`src/rtl/pc_pkg.sv`:
```
`default_nettype none
// +--------------------------------------------------------------------------+
// | Package : pc_pkg                                                          |
// | Purpose : Shared definitions for the program counter block: the RUN/HALT  |
// |           state encoding and the default operand width and step.          |
// | Ports   : none (package)                                                  |
// | Config  : none                                                            |
// | Rev     : 1.0 - initial release                                           |
// +--------------------------------------------------------------------------+
package pc_pkg;

   typedef enum logic [0:0] {
      ST_RUN  = 1'b0,
      ST_HALT = 1'b1
   } pc_state_e;

   localparam int C_DEFAULT_WIDTH = 6;
   localparam int C_DEFAULT_STEP  = 1;

endpackage : pc_pkg
`default_nettype wire

```
`src/rtl/pc_add.sv`:
```
`default_nettype none
// +--------------------------------------------------------------------------+
// | Module  : pc_add                                                          |
// | Purpose : Unsigned WIDTH-bit adder with carry-out. This is the only       |
// |           arithmetic element on the PC path; both the sequential step     |
// |           and relative branches go through it.                            |
// | Ports   : a    [WIDTH-1:0] in  - first operand (current PC)               |
// |           b    [WIDTH-1:0] in  - second operand (step or branch offset)   |
// |           sum  [WIDTH-1:0] out - a + b modulo 2^WIDTH                      |
// |           cout             out - carry out of the top bit                 |
// | Config  : none                                                            |
// | Rev     : 1.0 - initial release                                           |
// +--------------------------------------------------------------------------+
module pc_add #(
   parameter int WIDTH = 6
) (
   input  logic [WIDTH-1:0] a,
   input  logic [WIDTH-1:0] b,
   output logic [WIDTH-1:0] sum,
   output logic             cout
);

   assign {cout, sum} = {1'b0, a} + {1'b0, b};

endmodule : pc_add
`default_nettype wire

```
`src/rtl/prog_counter.sv`:
```
`default_nettype none
// +--------------------------------------------------------------------------+
// | Module  : prog_counter                                                    |
// | Purpose : Program counter with absolute load, relative branch, step       |
// |           advance and a RUN/HALT state machine. All outputs registered.   |
// | Ports   : clk                 in  - clock, rising edge                     |
// |           rst                 in  - synchronous active-high reset          |
// |           en                  in  - advance enable (RUN only)              |
// |           load                in  - absolute jump request                  |
// |           load_val [WIDTH-1:0] in - absolute jump target                   |
// |           br                  in  - relative branch request                |
// |           br_off   [WIDTH-1:0] in - two's-complement branch offset         |
// |           halt                in  - enter HALT (wins over resume)          |
// |           resume              in  - leave HALT                             |
// |           pc       [WIDTH-1:0] out - current program counter               |
// |           halted              out - high while in HALT                     |
// |           wrap                out - one-cycle pulse after a wrapping edge  |
// | Config  : PROG_COUNTER_WRAP_DETECT_EN - when defined, wrap reports modulo  |
// |           wrap-around; when undefined, wrap is held at 0.                  |
// | Rev     : 1.0 - initial release                                           |
// +--------------------------------------------------------------------------+
module prog_counter
   import pc_pkg::*;
#(
   parameter int WIDTH = C_DEFAULT_WIDTH,
   parameter int STEP  = C_DEFAULT_STEP
) (
   input  logic             clk,
   input  logic             rst,
   input  logic             en,
   input  logic             load,
   input  logic [WIDTH-1:0] load_val,
   input  logic             br,
   input  logic [WIDTH-1:0] br_off,
   input  logic             halt,
   input  logic             resume,
   output logic [WIDTH-1:0] pc,
   output logic             halted,
   output logic             wrap
);

   localparam logic [WIDTH-1:0] C_STEP = WIDTH'(STEP);

   pc_state_e        state_q, state_d;
   logic [WIDTH-1:0] pc_q, pc_d;
   logic             wrap_q, wrap_d;

   logic             w_advance;
   logic             w_take_br;
   logic [WIDTH-1:0] w_add_b;
   logic [WIDTH-1:0] w_sum;
   logic             w_cout;
   logic             w_wrap_evt;

   // Load has priority over anything that uses the adder, so the adder
   // result is only committed when no load is pending.
   assign w_advance = (state_q == ST_RUN) && en && !load;
   assign w_take_br = w_advance && br;
   assign w_add_b   = w_take_br ? br_off : C_STEP;

   pc_add #(
      .WIDTH (WIDTH)
   ) u_add (
      .a    (pc_q),
      .b    (w_add_b),
      .sum  (w_sum),
      .cout (w_cout)
   );

`ifdef PROG_COUNTER_WRAP_DETECT_EN
   // Adding a negative offset in two's complement carries out whenever the
   // result stays at or above zero, so a backward wrap is the missing carry.
   assign w_wrap_evt = (w_take_br && br_off[WIDTH-1]) ? ~w_cout : w_cout;
`else
   logic w_unused_cout;
   assign w_unused_cout = w_cout;
   assign w_wrap_evt    = 1'b0;
`endif

   // State transitions: halt wins over resume; updates to the PC on the
   // same edge are independent of the state change.
   always_comb begin
      state_d = state_q;
      if (halt) begin
         state_d = ST_HALT;
      end else if ((state_q == ST_HALT) && resume) begin
         state_d = ST_RUN;
      end
   end

   always_comb begin
      pc_d   = pc_q;
      wrap_d = 1'b0;
      if (load) begin
         pc_d = load_val;
      end else if (w_advance) begin
         pc_d   = w_sum;
         wrap_d = w_wrap_evt;
      end
   end

   always_ff @(posedge clk) begin
      if (rst) begin
         state_q <= ST_RUN;
         pc_q    <= '0;
         wrap_q  <= 1'b0;
      end else begin
         state_q <= state_d;
         pc_q    <= pc_d;
         wrap_q  <= wrap_d;
      end
   end

   assign pc     = pc_q;
   assign halted = (state_q == ST_HALT);
   assign wrap   = wrap_q;

endmodule : prog_counter
`default_nettype wire

```
`config.mk`:
```
export PLATFORM = ihp-sg13g2
export DESIGN_NAME = prog_counter
export DESIGN_NICKNAME = d
export VERILOG_FILES = /design/src/rtl/pc_pkg.sv /design/src/rtl/pc_add.sv /design/src/rtl/prog_counter.sv
export SDC_FILE = /design/constraint.sdc
export NUM_CORES = 1
export LEC_CHECK = 0
export BUFFER_PORTS_ARGS = -buffer_cell sg13g2_buf_4
export CORE_AREA = 18 18 81 84
export CTS_CLUSTER_SIZE = 8
export DETAILED_ROUTE_END_ITERATION = 10
export DIE_AREA = 0 0 99 102
export GPL_ROUTABILITY_DRIVEN = 1
export GPL_TIMING_DRIVEN = 1
export PLACE_DENSITY = 0.67
export SLEW_MARGIN = 5
export SYNTH_ARGS = -nofsm -noshare
export SYNTH_HDL_FRONTEND = slang
export SYNTH_SLANG_ARGS = --single-unit
```
`constraint.sdc`:
```
create_clock -name clk -period 1.75 [get_ports clk]
set_input_delay 0 -clock clk [delete_from_list [all_inputs] [get_ports clk]]
set_output_delay 0 -clock clk [all_outputs]
set_load 0.03 [all_outputs]
```
=== Word-level counts from Yosys, hierarchy flattened ===
Cells that the tools add are included.

* Register bits after elaboration: 7
* Bits of input ports: 19
* Output and inout port bits: 8
* Word-level logic and storage cells: 16

* Add/sub/neg operators: 1
* Muxes and demuxes: 5
* Bitwise logic cells: 1
* Reductions and logical operators: 7

{| class="wikitable"
|+ Operator list
! kind !! number
|-
| 2-to-1 mux 6 bit || 3
|-
| adder 6 bit || 1
|-
| logical AND 1 bit || 4
|-
| nonzero test 2 bit || 2
|-
| 2-to-1 mux 1 bit || 2
|-
| zero test 1 bit || 1
|-
| NOT 1 bit || 1
|}

=== Logic depth before layout (Yosys ltp) ===
Gate-level depths: netlist (run 1).

* Depth after elaboration: 8
* Gate-level depth with buffers: 7
* Gate-level depth less buffers: 6

=== Cells and area by module ===
A second synthesis (run 1) with hierarchy kept.

* Cells, all modules: 78
* Area, all modules: 1059.5 µm²

{| class="wikitable"
|+ By module, submodules not included
! module !! times used !! cells each !! area an instance (µm²) !! sequential area each (µm²)
|-
| prog_counter || 1 || 49 || 751.2 || 342.9
|-
| pc_add || 1 || 29 || 308.4 || 0.0
|}

=== Least setup slack after synthesis (run 1) ===
OpenSTA, ideal clock, no wires.

* Path type: register to register
* Start: reg pc_q[0], in the netlist pc[0]
* End: reg pc_q[2], in the netlist pc[2]
* Library setup time: 121 ps
* Arrival: 1141 ps
* Data required time: 1629 ps
* Setup slack: 487 ps
* Stages on the path, launching flop included: 7
* Period minus slack after synthesis: 1263 ps
* Path through: dfrbpq_1 > a21oi_1 > nor2_1 > nor4_1 > nor4_1 > mux2_1 > or3_1

* Word-level cells in the longest chain between the ends: 3

{| class="wikitable"
|+ RTL lines
! element !! line !! text
|-
| start: declaration || prog_counter.sv:45 || <nowiki>logic [WIDTH-1:0] pc_q, pc_d;</nowiki>
|-
| start signal: assignment || prog_counter.sv:109 || <nowiki>pc_q <= pc_d;</nowiki>
|-
| adder 6 bit || pc_add.sv:23 || <nowiki>assign {cout, sum} = {1'b0, a} + {1'b0, b};</nowiki>
|-
| 2-to-1 mux 6 bit || prog_counter.sv:96 || <nowiki>end else if (w_advance) begin</nowiki>
|-
| 2-to-1 mux 6 bit || prog_counter.sv:94 || <nowiki>if (load) begin</nowiki>
|}

No other way between the ends. The select of a mux whose other input is x is not followed.
A chain may end at the register's enable or synchronous reset.

=== Final worst setup path (run 1) ===
Ends and elaborated chain as after synthesis.

==> reports/qor.yml, run 1 <==
seq_power_share_pct: 55.0
slew_violations: 0
clock_latency_ps: 160
ioPinCount: 27
ant_nets: 0
dp_hpwl_mm: 2.58
ys_seq_area_share_pct: 25.5
core_mm2: 0.00401
p_leak_nw: 146
antenna_found_initial: 0
die_area_mm2: 0.0101
port_buffers: 25
p_sw_mw: 0.113
pre_cts_slack_ps: 451
cts_buffer_depth: 2
pwr-share-comb_pct: 26.9
drt_iter0_drc: 122
hp-class: "input pin to flip-flop"
netlist_top_cells_count: "12 x nand2_1, 9 x a21oi_1, 9 x nor2_1, 7 x dfrbpq_1"
synth.distinct_cells: 30
via_count: 838
final_layout_size_suffix_gt1_share_pct: 22.4
cts_hold_buf: 1
clkSinkCount: 7
cts_tree: "done"
crit_top_cell: "nor4_1"
setup_viol: 0
htreeDepth: 1
path_cells: "a21oi_1, nor2_1, nor4_1, nor4_1, mux2_1, or3_1"
synth_flop_cell: "dfrbpq_1"
cts_setup_buffers: 0
slowest_delay_ps: 260
routabilityCongestion: 0.498
clock_power_share_pct: 18.0
overflow: 0
whs_ps: 6.18
grt_setup_unrepaired: "no"
fmax_mhz: 747
drv_fanout: 0
synth_top_cell_area_share_pct: 25.5
row_count: 17
die-width_um: 99
hold_violations: 0
p_per_area_mw_per_mm2: 246
use_metal3_pct: 6.39
cp_slowest_cell: "dfrbpq_1"
synth_top_area_cell: "dfrbpq_1"
grt_max_degree: 9
finClkSkew_ps: 1.64
ys_top_cells_by_area: "dfrbpq_1 26%, nand2_1 6.5%, xnor2_1 6.5%"
metal2_usage_pct: 12.2
cts-resized-gates: 0
synth_warnings: 1
fin_crit_sh_pct: 76.5
track_usage_pct: 4.51
use_metal4_pct: 0
yosys_register_bits: 7
relSlewSlack_pct: 86.7
period_minus_slack_ps: 1340
viasPerCell: 5.86
dieHeight_um: 102
nWellTaps: 0
internal_power_mw: 0.322
critPathBufInv: 0
routed_wl_mm: 3.10
outcome: "completed"
synthesis.area_mm2: 0.00134
first_pass_iters: 4
start_util_pct: 33.5
wl_per_cell_um: 21.7
drc: 0
worst_pin_slew_ps: 334
endpoint_kind: "flip-flop"
numCtsBuffers: 3
avgSynthCellArea_um2: 12.4
stdcell_count: 143
path_max_fanout: 7
yosysMostFrequentCell: "nand2_1"
grt_pass1_vias: 819
ir_drop_mv: 1.49
switching_share_pct: 26.0
tns_ps: 0
crit_type: "flip-flop to flip-flop"
crit_required_ps: 1800
dp_cells: 138
area_delta_synth_final_pct: 32.0
critPathLaunchType: "flip-flop"
cp.arrival_ps: 1380
antenna_cells: 0
fin_ws_ps: 411
layout.nets: 163
synth_cells: 108
fin_util_pct: 44.2
crit_family: "simple AND/OR/NAND/NOR gates"
max_cap_viol_count: 0
busiest_layer: "Metal2"
grt_pass1_wl_mm: 4.95
clock-root-buffer: "buf_2"
clkSlewWorstSetupHoldPaths_ps: 50
## layout make-up
cell class	instances	area, um2
sequential	7	343
fill	266	2240
timing repair buffer	30	408
tie	8	58.1
inverter	6	32.7
clock inverter	1	5.44
clock buffer	3	27.2
multi-input combinational	88	898
## worst reg2reg max path: stages (launching register included)
cell,delay (ps)
dfrbpq_1,260
a21oi_1,140
nor2_1,160
nor4_1,90
nor4_1,220
mux2_1,210
or3_1,150
## path summary, 6_finish.rpt
check                              to  slack [ps]                 from  depth (start not counted)
hold / removal    halted$_SDFFE_PP0P_           6                 halt                          3
hold reg to reg   halted$_SDFFE_PP0P_         350  halted$_SDFFE_PP0P_                          2
setup / recovery   pc[2]$_SDFFE_PP0P_         410   pc[0]$_SDFFE_PP0P_                          6
setup reg to reg   pc[2]$_SDFFE_PP0P_         410   pc[0]$_SDFFE_PP0P_                          6
## routing by layer
layer,routed length (um),vias to the layer above
Metal5,0,-
Metal4,153,0
Metal3,1250,31
Metal2,1700,366
Metal1,-,441
## registers in the layout, summed over array words and instances (netlist names)
register and cells:
pc 6, halted 1
## cell usage in the layout (no fill, tap or decap), drive strengths merged
cell type    Yosys  final
nand3b           1      1
xnor2            6      6
and2             2      2
nor4             6      6
nor3             5      5
dfrbpq           7      7
a21oi            9      9
xor2             4      4
or2              1      1
nand2           12     12
tielo            1      1
o21ai            5      5
a21o             1      1
inv              6      7
dlygate4sd3      0      1
nor2            10     10
a22oi            6      6
tiehi            1      7
mux2             2      2
buf              5     32
or3              1      1
nand2b           3      3
a221oi           2      2
nor2b            6      6
nand3            5      5
or4              1      1
## power by group through the flow
stage                     logic [mW]  clock network [mW]  registers [mW]
after floorplan               0.0584                   0           0.250
after global placement         0.114                   0           0.243
after detailed placement       0.115                   0           0.243
after CTS                      0.117              0.0812           0.240
after global routing           0.128              0.0895           0.241
final                          0.117              0.0785           0.240
## cells by family (layout without fill, tap and decap cells)
family,Yosys count,in the layout,share of synthesized area [%]
AO/OA/AOI/OAI,23,23,17.4
flip-flops,7,7,25.5
XOR/XNOR,10,10,10.8
buffers and inverters,11,40,6.49
AND/OR/NAND/NOR,53,53,36.0
other,2,8,1.08
multiplexers,2,2,2.70
## stage by stage
step | cell area, um2 | power (mW)
floorplan | 1390 | 0.309
global placement | 1720 | 0.356
detailed placement | 1720 | 0.358
CTS | 1770 | 0.438
global route | 1770 | 0.458
finish | 1770 | 0.435
Note: power is estimated with default switching activity, not from simulation.
==> run 2: changes to the inputs <==
- PLACE_DENSITY: 0.67 -> 0.69
- clock period: 1.75 -> 1.1 ns (I/O delays scaled with it)
==> reports/qor.yml, run 2 (same netlist as run 1, synthesis figures left out) <==
fin_crit_sh_pct: 102
core_mm2: 0.00401
metal4_length_um: 29
endpoint_kind: "flip-flop"
drt_iter0_drc: 63
wl_per_cell_um: 21.1
grt_pass1_wl_mm: 5.48
die-width_um: 99
worst_pin_slew_ps: 247
grt_pass1_vias: 956
drv_fanout: 0
dieHeight_um: 102
ir_drop_mv: 5.85
hp-class: "input pin to flip-flop"
r2r-start: "halted$_SDFFE_PP0P_"
antenna_found_initial: 0
fmax_mhz: 887
hp-start: "load_val[0]"
violations: "setup timing"
clkSinkCount: 7
path_cells: "nand2b_2, nor2_2, a21oi_2, nor4_2, mux2_1, or3_1"
largest_reg_flops: 6
antenna_cells: 0
routed-wl-metal3_mm: 1.39
row_count: 17
viasPerCell: 5.47
die_area_mm2: 0.0101
ant_nets: 0
clock-root-buffer: "buf_2"
dp_hpwl_mm: 2.75
timing.rr.end: "pc[2]$_SDFFE_PP0P_"
slew_violations: 0
final_layout_size_suffix_gt1_share_pct: 28.9
ioPinCount: 27
critPathBufInv: 0
crit_required_ps: 1140
clock_latency_ps: 150
numCtsBuffers: 3
setup_viol: 3
fin_util_pct: 49.3
metal2Wirelength_mm: 1.94
cts_tree: "done"
path_max_fanout: 4
drc: 0
cp_slowest_cell: "dfrbpq_2"
finClkSkew_ps: 3.08
first_pass_iters: 4
crit_family: "simple AND/OR/NAND/NOR gates"
relSlewSlack_pct: 90.1
p_leak_nw: 137
layout.nets: 179
most-common-layout-cells: "26 x buf_4, 19 x buf_1, 11 x nand2_1"
area_delta_synth_final_pct: 47.2
r2r_slack_ps: -30
grt_max_degree: 9
routabilityCongestion: 0.489
grt_setup_unrepaired: "yes"
outcome: "finished with violations"
slowest_delay_ps: 200
min_path_cells: 3
overflow: 0
routed_wl_mm: 3.35
htreeDepth: 1
period_minus_slack_ps: 1130
port_buffers: 25
p_per_area_mw_per_mm2: 364
hold_violations: 0
via_count: 870
track_usage_pct: 4.86
mostFrequentLayoutCell: "buf_4"
holdPathEnd: "pc[0]$_SDFFE_PP0P_"
cts_buffer_depth: 2
start_util_pct: 33.5
cp.arrival_ps: 1170
fin_ws_ps: -27.2
fillers: 251
clkSlewWorstSetupHoldPaths_ps: 60
crit_type: "flip-flop to flip-flop"
max_cap_viol_count: 0
reg2regPathDepth: 6
critPathLaunchType: "flip-flop"
power_mw: 0.719
nWellTaps: 0
[run 2: cell count changes in the layout (fill, tap and decap cells not counted), moves of 2 or more]
cell      delta
a21oi_1      -2
nor4_2       +4
dfrbpq_2     +3
buf_1       +15
nor4_1       -4
a21oi_2      +2
dfrbpq_1     -3
[run 2: what timing repair did]
action | in CTS | in global routing
endpoints found under the setup margin | 4 | 4
resized for setup | 0 | 5
hold buffers | 1 | 0
pin swaps | 5 | 9
endpoints found under the hold margin | 1 | 0
setup buffers | 2 | 4
[run 2: where the power goes]
group          switching (mW)  internal, mW
clock network          0.0679        0.0569
registers              0.0167         0.366
logic                   0.107         0.105
total                   0.192         0.527
[run 2: layout make-up]
type,instances,area [um2],share of cell area [%]
Clock buffer,3,27.2,1.38
Sequential cell,7,348,17.6
Clock inverter,1,5.44,0.275
Tie cell,8,58.1,2.94
Multi-Input combinational cell,88,973,49.2
Timing Repair Buffer,46,532,26.9
Inverter,6,32.7,1.65
[run 2: worst min-delay path, stage by stage]
cell and delay (ps):
buf_4 60, a21oi_1 70, nor2_1 30
[run 2: metrics by stage]
stage | setup WS [ps] | instance area [um2] | instances | setup TNS [ps] | hold WS [ps]
floorplan | -5.87 | 1430 | 114 | -10.3 | 94.5
global placement | -6.11 | 1840 | 148 | -6.11 | 161
detailed placement | -19.8 | 1840 | 148 | -19.8 | 164
CTS | -29.1 | 1910 | 155 | -79.6 | 24.6
global route | -114 | 1980 | 159 | -310 | 23.7
finish | -27.2 | 1980 | 159 | -65.1 | 29.8
[run 2: routing by layer]
| layer | part of all wire [%] | global-route usage, % | up-vias |
|---|---|---|---|
| Metal1 | - | - | 474 |
| Metal2 | 58 | 12.3 | 386 |
| Metal3 | 41 | 7.58 | 10 |
| Metal4 | 0.87 | 0 | 0 |
| Metal5 | 0 | 0 | - |
[run 2: worst max path at each step]
| stage | slack (ps) | start | end | cells after the start |
|---|---|---|---|---|
| final | -30 | halted$_SDFFE_PP0P_ | pc[2]$_SDFFE_PP0P_ | 6 |
| after global routing | -110 | halted$_SDFFE_PP0P_ | pc[5]$_SDFFE_PP0P_ | 7 |
| after CTS | -30 | halted$_SDFFE_PP0P_ | pc[5]$_SDFFE_PP0P_ | 7 |
| after detailed placement | -20 | halted$_SDFFE_PP0P_ | pc[2]$_SDFFE_PP0P_ | 6 |
| after global placement | -6 | halted$_SDFFE_PP0P_ | pc[2]$_SDFFE_PP0P_ | 6 |
| after floorplan | -6 | halted$_SDFFE_PP0P_ | pc[2]$_SDFFE_PP0P_ | 7 |
